===== config.mk =====
export PLATFORM = asap7
export DESIGN_NAME = digit_scan_ctrl
export DESIGN_NICKNAME = d
export VERILOG_FILES = /design/src/rtl/digit_scan_ctrl.sv
export SDC_FILE = /design/constraint.sdc
export NUM_CORES = 1
export LEC_CHECK = 0
export CAP_MARGIN = 40
export CORE_ASPECT_RATIO = 0.7
export CORE_MARGIN = 0.5
export CORE_UTILIZATION = 66
export CORNER = BC
export CTS_BUF_LIST = BUFx4_ASAP7_75t_R
export DETAILED_ROUTE_END_ITERATION = 7
export DONT_BUFFER_PORTS = 1
export MAX_ROUTING_LAYER = M5
export PLACE_DENSITY = 0.9
export REMOVE_ABC_BUFFERS = 1
export SLEW_MARGIN = 20
export SYNTH_ARGS = -nofsm -noshare
export SYNTH_HDL_FRONTEND = slang
export SYNTH_SLANG_ARGS = --single-unit

===== constraint.sdc =====
# times in ps, capacitances in fF
create_clock -name clk -period 490 [get_ports clk]
set_input_delay 147 -clock clk [delete_from_list [all_inputs] [get_ports clk]]
set_output_delay 147 -clock clk [all_outputs]
set_load 1 [all_outputs]

===== src/rtl/digit_scan_ctrl.sv =====
// Time-multiplexed scan controller for a common-anode seven-segment display.
// Optional macro LEADING_ZERO_BLANK_EN suppresses enables of leading-zero digits.
module digit_scan_ctrl #(
  parameter int NUM_DIGITS   = 4,
  parameter int DIV_COUNT    = 50000,
  parameter int DIV_WIDTH    = 16,
  parameter int GUARD_CYCLES = 2
) (
  input  logic                    clk,
  input  logic                    reset_n,
  input  logic [4*NUM_DIGITS-1:0] value_in,
  input  logic                    value_load,
  input  logic                    blank_in,
  output logic                    load_ack,
  output logic [3:0]              digit_out,
  output logic [NUM_DIGITS-1:0]   digit_en_n,
  output logic                    frame_start
);

  localparam int SW = (NUM_DIGITS > 1) ? $clog2(NUM_DIGITS) : 1;

  typedef enum logic {ST_BLANK, ST_SCAN} state_t;

  state_t                       r_state, w_state_nxt;
  logic [DIV_WIDTH-1:0]         r_div;
  logic [SW-1:0]                r_slot;
  logic [NUM_DIGITS-1:0][3:0]   r_active, r_pending;
  logic                         r_pend_vld, r_ack_pend;
  logic                         w_div_wrap, w_frame_wrap, w_commit;
  logic [NUM_DIGITS-1:0]        w_sup, w_en_n_nxt;

  assign w_div_wrap   = (r_div == DIV_WIDTH'(DIV_COUNT - 1));
  assign w_frame_wrap = w_div_wrap && (r_slot == SW'(NUM_DIGITS - 1));
  assign w_commit     = w_frame_wrap && (r_pend_vld || value_load);

  always_ff @(posedge clk or negedge reset_n) begin
    if (!reset_n) begin
      r_div  <= '0;
      r_slot <= '0;
    end else if (w_div_wrap) begin
      r_div  <= '0;
      r_slot <= w_frame_wrap ? '0 : r_slot + 1'b1;
    end else begin
      r_div  <= r_div + 1'b1;
    end
  end

  // A load coinciding with the commit bypasses pending so the newest value wins.
  always_ff @(posedge clk or negedge reset_n) begin
    if (!reset_n) begin
      r_active   <= '0;
      r_pending  <= '0;
      r_pend_vld <= 1'b0;
      r_ack_pend <= 1'b0;
    end else begin
      r_ack_pend <= w_commit;
      if (w_commit) begin
        r_active   <= value_load ? value_in : r_pending;
        r_pend_vld <= 1'b0;
      end else if (value_load) begin
        r_pending  <= value_in;
        r_pend_vld <= 1'b1;
      end
    end
  end

  always_ff @(posedge clk or negedge reset_n) begin
    if (!reset_n) r_state <= ST_BLANK;
    else          r_state <= w_state_nxt;
  end

  always_comb begin
    w_state_nxt = r_state;
    if (r_state == ST_BLANK && w_commit) w_state_nxt = ST_SCAN;
  end

`ifdef LEADING_ZERO_BLANK_EN
  logic w_hi_zero;
  always_comb begin
    w_sup     = '0;
    w_hi_zero = 1'b1;
    for (int k = NUM_DIGITS - 1; k > 0; k--) begin
      w_hi_zero = w_hi_zero & (r_active[k] == 4'h0);
      w_sup[k]  = w_hi_zero;
    end
  end
`else
  assign w_sup = '0;
`endif

  always_comb begin
    w_en_n_nxt = '1;
    if (r_state == ST_SCAN && !blank_in && r_div >= DIV_WIDTH'(GUARD_CYCLES) && !w_sup[r_slot])
      w_en_n_nxt[r_slot] = 1'b0;
  end

  // Outputs are registered from the current slot state, so they trail the prescaler by one clock.
  always_ff @(posedge clk or negedge reset_n) begin
    if (!reset_n) begin
      digit_out   <= 4'h0;
      digit_en_n  <= '1;
      frame_start <= 1'b0;
      load_ack    <= 1'b0;
    end else begin
      digit_out   <= r_active[r_slot];
      digit_en_n  <= w_en_n_nxt;
      frame_start <= (r_div == '0) && (r_slot == '0);
      load_ack    <= r_ack_pend;
    end
  end

endmodule


==> impl_results.md, run 1 <==
- Outcome: finished clean
- VDD IR max: 2.06 mV
- Share of cells above drive strength 1: 0.200
- Num CTS Buffers: 9
- Setup CP Type: input pin to flip-flop
- Slew HR: 0.691
- Main area contributors after synthesis: DFFASRHQNx1 (53%), OAI22x1 (4.9%), NAND2x1 (4.7%), OA21x2 (4.3%), AOI21x1 (4.2%)
- Yosys cell types: 33
- Row Count: 25
- Type of origin of the critical path: input pin
- Critical path endpoint category: flip-flop
- Overall Global Routing Usage: 0.144
- Placed cell count: 364
- CTS tree: done
- Required @ worst endpoint: 521 ps
- # clock sinks: 63
- M3 wire length: 314 um
- Synth top cells by count: DFFASRHQNx1 (63), NAND2x1 (24), AND3x1 (20), INVx1 (20), OA21x2 (19)
- Routed WL: 696 um
- Register Area: 23.9 sq um
- Nets: 345
- Skew-Pair Late Insertion Delay: 46 ps
- Fin crit share: 0.536
- Max clock buf depth: 2
- Final hold violations: 0
- Post-Syn Area: 44.7 sq um
- Crit path DAT: just under 300 ps
- Ports: 30
- Actual slew at the worst max-slew pin: 98.8 ps
- Post-synthesis adder-cell area fraction: 0
- TritonRoute pass-1 iters: 2
- Final antenna-violating net count: 0
- Vias/cell: 7.25
- Syn. warnings: 1
- Starting Density: 0.677
- R2r setup slk: 252 ps
- RSZ-0062 raised after global routing: false
- DP Wirelength: 480 um
- Final Max Tran Viols: 0
- Critical path's largest stage delay: 40 ps
- Wl on M2: between 200 and 300 um
- Cell count after synthesis: 266
- Hold Slack: between 30 and 40 ps
- First-iteration detailed-routing DRC count: 70
- First-pass GRT wire length: between 1 and 1.5 mm
- Leading area contributor after synthesis: DFFASRHQNx1
- Vias in the first global route: approximately 2500
- Worst setup margin: between 200 and 250 ps
- DR WL M4: 95 um
- Setup Skew: around 3.1 ps
- # DRC: 0
- Reg2reg end: r_active[12]
- Area share of xor/xnor cells in the synthesized design: 0.0287
- Flops & latches, synth: 63
- Setup TNS Final: 0 ps
- Crit-path cells: INVx2, AOI211x1, BUFx3, NAND2x2, OA21x2
- Core region area: ~66 sq um
- R2R Path Start: r_slot[1]
- Largest family of logic cells by synthesized area: compound AO/OA/AOI/OAI gates
- Clk slew on worst S/H paths: approximately 15 ps
- Simple-Gate Fraction of Synth Area: 0.176
- Setup violators final: 0
- Largest net degree at the start of global routing: 64
- Asr flop ratio synth: 1.00
- Compound-Gate Fraction of Synth Area: 0.200
- WL/cell: 1.83 um
- Setup Fix Bufs, Post-CTS: 0
- PwrDens: 6120 nW/um^2
- Worst hold path stage count: 1
- Fmax achieved: 3.81 GHz
- GP Congestion: 0.601
- Area growth syn-to-layout: 8.88%
- Hold Path Sink: load_ack
- Area of the die: 85.4 sq um
- Total number of vias: between 2000 and 3000
- Final min period: roughly 260 ps
- Synth Flop Type: DFFASRHQNx1
- Cell Count, Final, Fillers Out: 380
- Overall power: 0.000297 W
- Diode count: 0
- Congestion Overflow GR: 0
- IO Port Bufs: 0
- Slowest cell on crit path: NAND2x2
- Yosys top cell area share: 0.535
- PostCTS Resize Cnt: 0
- Maximum fanout along the worst path: 33
- Chip Height: 7.88 um
- Max cap viols: 0
- DR top layer: M5
- Worst Hold Class: flip-flop to flip-flop
- Area of the multi-input gates: between 15 and 20 sq um
- H-tree depth: 3
- Clk root buf: BUFx4
- Pre-CTS setup slack: between 200 and 250 ps
- Syn avg cell area: around 0.17 sq um
- Top-count cell post-synth: DFFASRHQNx1
- P_leak: 23.1 nW
- CTS Hold Bufs: 0
- Worst Reg2Reg Path Length in Cells: 5
- Worst Hold Launch: r_ack_pend
- Chip width: approximately 11 um
- Filler cells: between 300 and 400
- Sequential area share after synthesis: 0.535
## cell usage in the layout, fill, tap and decap left out, types with 2 or more instances in the layout
master and n:
AND2x2 4, AND3x1 20, AND4x1 4, AO21x1 6, AOI21x1 16, BUFx4 11, DFFASRHQNx1 63, INVx1 20
INVx2 5, NAND2x1 24, NOR2x1 2, OA211x2 5, OA21x2 19, OAI21x1 11, OAI22x1 15, OR2x2 7
OR3x1 10, OR4x1 5, OR5x1 2, TIEHIx1 63, XOR2x2 7
## cell families after synthesis
family	count (synthesis)
and+or+nand+nor	83
AOI/OAI and AO/OA	75
DFF	63
buffers and inverters	36
xor gates and xnor gates	8
other	1
## report_power, final
part	leakage, nW	internal (W)	total (W)	switching, W
logic	14.7	0.00000867	0.0000203	0.0000116
registers	7.41	0.000149	0.000152	0.00000345
clock network	1.02	0.0000568	0.000125	0.0000678
## critical path, delay by kind of cell
kind,cells,cell delay (ps)
buffers and inverters,2,44
AO/OA/AOI/OAI,2,44
AND/OR/NAND/NOR,1,40
## routing by layer
metal	vias to the layer above	global-route usage
M2	1529	0.288
M7	-	-
M6	0	-
M4	27	0.0380
M5	0	0.0395
M3	222	0.186
M1	978	-
## worst max path at each step
stage              endpoint  slack [ps]  cells past startpoint    startpoint
3_3_place_gp   r_active[12]         205                      5    value_load
3_5_place_dp   r_active[12]         204                      5    value_load
6_report       r_active[12]         227                      5    value_load
2_1_floorplan  r_active[12]         168                      4    value_load
5_1_grt        digit_out[0]         241                      1  digit_out[0]
4_1_cts        digit_out[0]         246                      1  digit_out[0]
## final cells by class
cell class | instances | share of cell area
clock buffer | 11 | 0.0231
clock inverter | 5 | 0.00630
inverter | 21 | 0.0192
multi-input combinational | 166 | 0.372
sequential | 63 | 0.491
tap | 50 | 0.0300
tie | 63 | 0.0567
timing repair buffer | 1 | 0.00180
## state kept, by name, summed over array words and instances (netlist names)
name,count
load_ack,1
r_slot,2
digit_out,4
frame_start,1
r_state,1
r_ack_pend,1
digit_en_n,4
r_active,16
r_div,16
r_pend_vld,1
r_pending,16
## through the flow
stage	cell area [sq um]	utilization
after global routing	48.6	0.737
after detailed placement	47.2	0.715
final	48.6	0.737
after global placement	47.2	0.715
after floorplan	45.7	-
after CTS	48.6	0.737
No activity file was read; power rests on OpenSTA's default activity.
==> run 2: changes to the inputs <==
Settings changed: CORE_UTILIZATION 66 to 65, PLACE_DENSITY 0.9 to 0.89.
Clock period 490 ps to 250 ps, I/O delays scaled along.
==> impl_results.md, run 2 (synthesized netlist as in run 1, its figures left out) <==
- Outcome: finished clean
- Worst Hold Class: input pin to asynchronous set/reset pin
- First-iteration detailed-routing DRC count: 42 (-40%)
- Max clock buf depth: 2 (unchanged)
- RSZ-0062 raised after global routing: false
- Share of cells above drive strength 1: 0.219 (+0.0189)
- IO Port Bufs: 0 (unchanged)
- Diode count: 0 (unchanged)
- Routed WL: 684 um (-1.7%)
- Gr busiest metal: M2
- R2R Path Start: r_div[0]
- Setup CP Type: flip-flop to flip-flop
- # clock sinks: 63 (unchanged)
- Starting Density: 0.673 (-0.00371)
- Critical path endpoint category: flip-flop
- Maximum fanout along the worst path: 16 (-52%)
- Actual slew at the worst max-slew pin: 79.3 ps (-19.5 ps)
- Power share of the sequential group: 0.516 (+0.003)
- H-tree depth: 3 (unchanged)
- Congestion Overflow GR: 0 (unchanged)
- Skew-Pair Late Insertion Delay: 46 ps (about the same)
- First-pass GRT wire length: 1.14 mm (-3.0%)
- Worst Reg2Reg Path Length in Cells: 4 (-1)
- Fmax achieved: 4.48 GHz
- Required @ worst endpoint: 281 ps (-239 ps)
- Largest regs: r_active x16, r_div x16, r_pending x16
- PostCTS Resize Cnt: 0 (unchanged)
- P_leak: 24.2 nW (+4.4%)
- R2r setup slk: 27 ps (-225 ps)
- Fin crit share: 0.893
- Chip width: 10.9 um (+0.70%)
- Internal power: 0.000407 W (+90%)
- Vias/cell: 7.08 (-2.4%)
- Wl on M2: 262 um (unchanged)
- Crit path DAT: 254 ps (-39 ps)
- M4 usage: 0.0400 (+0.00204)
- Setup Skew: 2.67 ps (-0.411 ps)
- DP Wirelength: 487 um (+1.5%)
- Final hold violations: 0 (unchanged)
- GP Congestion: 0.599 (-0.33%)
- Final antenna-violating net count: 0 (unchanged)
- # DRC: 0 (unchanged)
- Clk root buf: BUFx4
- Grt M3 use: 0.188 (+0.00183)
- Max cap viols: 0 (unchanged)
- Placed cell count: 372 (+2.2%)
- Overall Global Routing Usage: 0.138 (-0.00599)
- Row Count: 25 (unchanged)
- Switching pwr: 0.000172 W (+110%)
- DR WL M4: 82 um (-14%)
- PwrDens: 11700 nW/um^2 (+92%)
- Clk pwr share: 0.416 (-0.003)
- CTS Hold Bufs: 0 (unchanged)
- Setup violators final: 0 (unchanged)
- M2 GRT Util: 0.271 (-0.0177)
- Slew HR: 0.752 (+0.0609)
- Cell Count, Final, Fillers Out: 388 (+2.1%)
- VDD IR max: 3.90 mV (+89%)
- Area of the die: 86.5 sq um (+1.4%)
- Clk slew on worst S/H paths: 16 ps (about the same)
- Type of origin of the critical path: flip-flop
- WL/cell: 1.76 um (-3.8%)
- Chip Height: 7.94 um (+0.67%)
- Core region area: 66.3 sq um (+0.55%)
- Hold Slack: 9.92 ps (-20.5 ps)
- Vias in the first global route: 2426 (-1.1%)
- Switching power share of the total: 0.297 (+0.0186)
- Largest net degree at the start of global routing: 64 (unchanged)
- Setup TNS Final: 0 ps (unchanged)
- Area growth syn-to-layout: 10.4%
- Final min period: 223 ps
- Comb pwr share: 0.068 (about the same)
- Num CTS Buffers: 9 (unchanged)
- Ports: 30 (unchanged)
- Reg2reg end: r_pending[4]
- Most frequent cells in the layout: DFFASRHQNx1 (63), TIEHIx1 (63), NAND2x1 (24)
- M3 wire length: 320 um (+1.9%)
- Total number of vias: 2746 (-0.36%)
- CTS tree: done
- Filler cells: 303 (-1.6%)
- Nets: 353 (+2.3%)
- TritonRoute pass-1 iters: 3 (+1)
- Final Max Tran Viols: 0 (unchanged)
- Setup Fix Bufs, Post-CTS: 0 (unchanged)
## run 2: changes by cell type in the layout (fill, tap and decap cells not counted)
cell	previous run	this run
BUFx3	1	9
BUFx4	11	9
INVx3	1	2
INVx5	0	1
## run 2: power by group through the flow
stage / Combinational [W] / Sequential [W] / Clock [W]
global route: 0.0000415 / 0.000299 / 0.000253
CTS: 0.0000389 / 0.000299 / 0.000243
finish: 0.0000393 / 0.000299 / 0.000241
global placement: 0.0000383 / 0.000306 / 0
detailed placement: 0.0000389 / 0.000306 / 0
floorplan: 0.0000367 / 0.000306 / 0
## run 2: final cells by class
cell class              instances  area [sq um]  share of cell area
well taps                      50          1.46              0.0296
multi-input cells             166          18.1               0.367
clock buffers                   9         0.919              0.0186
flip-flops and latches         63          23.9               0.484
tie cells                      63          2.76              0.0559
repair buffers                  9         0.787              0.0160
inverters                      21         0.933              0.0189
clock inverters                 7         0.481             0.00976
## run 2: stage by stage
stage	total power [W]	cell area, sq um	util	setup WS, ps
2_1_floorplan	0.000342	45.7	-	0.426
3_3_place_gp	0.000345	47.9	0.722	36.4
3_5_place_dp	0.000345	47.9	0.722	32.8
4_1_cts	0.000580	49.3	0.743	27.9
5_1_grt	0.000593	49.3	0.743	21.7
6_report	0.000579	49.3	0.743	26.7
## run 2: worst max path at each step
stage,end,startpoint,depth (start not counted),slack [ps]
final,r_pending[4],r_div[0],4,27
after global routing,r_pending[4],r_div[0],4,22
after CTS,r_pending[8],r_div[0],4,28
after detailed placement,r_pending[8],r_div[0],4,33
after global placement,r_pending[6],r_div[0],4,36
after floorplan,r_active[12],value_load,4,0.4
## run 2: routing by layer
metal,share of wire,vias up
M7,0,-
M6,0,0
M5,0.028,0
M4,0.12,21
M3,0.47,187
M2,0.38,1543
M1,-,995
## run 2: worst max-delay path, cell delays in order (launching register included)
cell	delay, ps
DFFASRHQNx1	60
OR4x1	41
OR4x1	35
OA31x2	42
OAI22x1	20
==> run 3: changes to the inputs <==
--- a/config.mk
+++ b/config.mk
@@ -14,5 +14,4 @@
 export DETAILED_ROUTE_END_ITERATION = 7
 export DONT_BUFFER_PORTS = 1
-export MAX_ROUTING_LAYER = M5
 export PLACE_DENSITY = 0.89
 export REMOVE_ABC_BUFFERS = 1
==> constraint.sdc (replaced) <==
# times in ps, capacitances in fF
create_clock -name clk -period 250 [get_ports clk]
set_input_delay 12.5 -clock clk [delete_from_list [all_inputs] [get_ports clk]]
set_output_delay 12.5 -clock clk [all_outputs]
set_load 1 [all_outputs]
==> impl_results.md, run 3 (synthesized netlist as in run 1, its figures left out) <==
- Outcome: finished clean
- # clock sinks: 63 (unchanged)
- M2 GRT Util: 0.275 (+0.00405)
- Ports: 30 (unchanged)
- First-iteration detailed-routing DRC count: 119 (+180%)
- DP Wirelength: 492 um (+0.99%)
- Setup CP Type: flip-flop to flip-flop
- # DRC: 0 (unchanged)
- Type of origin of the critical path: flip-flop
- GP Congestion: 0.578 (-3.6%)
- Final antenna-violating net count: 0 (unchanged)
- Total number of vias: 3059 (+11%)
- Setup TNS Final: 0 ps (unchanged)
- Congestion Overflow GR: 0 (unchanged)
- Largest regs: r_active x16, r_div x16, r_pending x16
- Skew-Pair Late Insertion Delay: 47 ps (+2 ps)
- Fmax achieved: 4.28 GHz (-4.4%)
- M4 usage: 0.0442 (+0.00414)
- Vias in the first global route: 2767 (+14%)
- Overall Global Routing Usage: 0.121 (-0.0167)
- TritonRoute pass-1 iters: 4 (+1)
- Area of the die: 86.5 sq um (unchanged)
- Setup Fix Bufs, Post-CTS: 0 (unchanged)
- WL/cell: 1.80 um (+2.3%)
- Final min period: 234 ps (+10.3 ps)
- H-tree depth: 3 (unchanged)
- Fin crit share: 0.934 (+0.0413)
- Grt M3 use: 0.242 (+0.0545)
- PwrDens: 11800 nW/um^2 (+0.14%)
- Actual slew at the worst max-slew pin: 120 ps (+40.5 ps)
- Filler cells: 289 (-4.6%)
- Diode count: 0 (unchanged)
- Maximum fanout along the worst path: 16 (unchanged)
- Design area: 53.6 sq um (+8.8%)
- First-pass GRT wire length: 1.27 mm (+11%)
- Final hold violations: 0 (unchanged)
- Max cap viols: 0 (unchanged)
- Nets: 408 (+16%)
- Row Count: 25 (unchanged)
- IO Port Bufs: 0 (unchanged)
- CTS tree: done
- RSZ-0062 raised after global routing: false
- Chip Height: 7.94 um (unchanged)
- Chip width: 10.9 um (unchanged)
- VDD IR max: 5.43 mV (+39%)
- Gr busiest metal: M2
- Routed WL: 799 um (+17%)
- Final Max Tran Viols: 0 (unchanged)
- Area growth syn-to-layout: 20.0%
- P_leak: 27.1 nW (+12%)
- Starting Density: 0.673 (unchanged)
- Vias/cell: 6.91 (-2.4%)
- Num CTS Buffers: 9 (unchanged)
- Dpl cell area: 47.8 sq um (-0.18%)
- Largest net degree at the start of global routing: 64 (unchanged)
- Setup Skew: 3.16 ps (+0.492 ps)
- Core region area: 66.3 sq um (unchanged)
- Crit path DAT: 267 ps (+13 ps)
- Post-layout util: 0.808 (+0.0651)
- Clk root buf: BUFx4
- Required @ worst endpoint: 284 ps (+3 ps)
- Most frequent cells in the layout: DFFASRHQNx1 (63), TIEHIx1 (63), BUFx2 (55)
- Critical path endpoint category: flip-flop
- Clk slew on worst S/H paths: 17 ps (about the same)
- Slew HR: 0.626 (-0.127)
- Max clock buf depth: 2 (unchanged)
- Worst Hold Class: input pin to flip-flop
- Share of cells above drive strength 1: 0.328 (+0.109)
- Setup violators final: 0 (unchanged)
## run 3: critical path, cell delays in order, from the launching register on
cell	delay (ps)
DFFASRHQNx1	61
OR4x1	41
OR4x1	35
OA31x2	44
OAI22x1	20
BUFx2	17
## run 3: worst paths after layout
path | startpoint | end | slack (ps) | cells after the start
setup / recovery | r_div[0] | r_pending[9] | 16 | 5
hold / removal | value_in[10] | r_pending[10] | 2 | 5
setup reg to reg | r_div[0] | r_pending[9] | 16 | 5
hold reg to reg | r_ack_pend | load_ack | 31 | 1
max in group asynchronous | reset_n | digit_en_n[1] | 177 | 5
min in group asynchronous | reset_n | r_active[6] | 9 | 4
## run 3: power by group
| group | internal [W] | total [W] | switching [W] |
|---|---|---|---|
| clock | 0.000107 | 0.000254 | 0.000147 |
| sequential | 0.000292 | 0.000299 | 0.00000721 |
| combinational | 0.0000364 | 0.0000775 | 0.0000411 |
## run 3: stage by stage
| step | power (W) | hold WS [ps] | instances | setup WS, ps |
|---|---|---|---|---|
| 5_1_grt | 0.000644 | 0.908 | 443 | 13.6 |
| 2_1_floorplan | 0.000342 | -13.3 | 313 | 3.50 |
| 4_1_cts | 0.000624 | 1.05 | 437 | 19.4 |
| 3_3_place_gp | 0.000344 | -2.09 | 371 | 38.6 |
| 6_report | 0.000630 | 1.70 | 443 | 16.4 |
| 3_5_place_dp | 0.000345 | -2.93 | 371 | 36.5 |
## run 3: final cells by class
class | count | area, sq um | share of cell area
Multi-Input combinational cell | 166 | 18.1 | 0.337
Clock buffer | 10 | 1.02 | 0.0190
Timing Repair Buffer | 64 | 5.03 | 0.0938
Tap cell | 50 | 1.46 | 0.0272
Inverter | 21 | 0.933 | 0.0174
Sequential cell | 63 | 23.9 | 0.445
Tie cell | 63 | 2.76 | 0.0514
Clock inverter | 6 | 0.452 | 0.00843
## run 3: what timing repair did
action | in CTS | in global routing
gates resized for setup | 0 | 0
hold buffers | 50 | 5
endpoints found under the hold margin | 101 | 33
endpoints found under the setup margin | 0 | 0
## run 3: layer usage
| metal | share of wire | wire (um) |
|---|---|---|
| M3 | 0.51 | 404 |
| M6 | 0 | 0 |
| M5 | 0.030 | 24 |
| M2 | 0.32 | 257 |
| M7 | 0 | 0 |
| M4 | 0.14 | 112 |
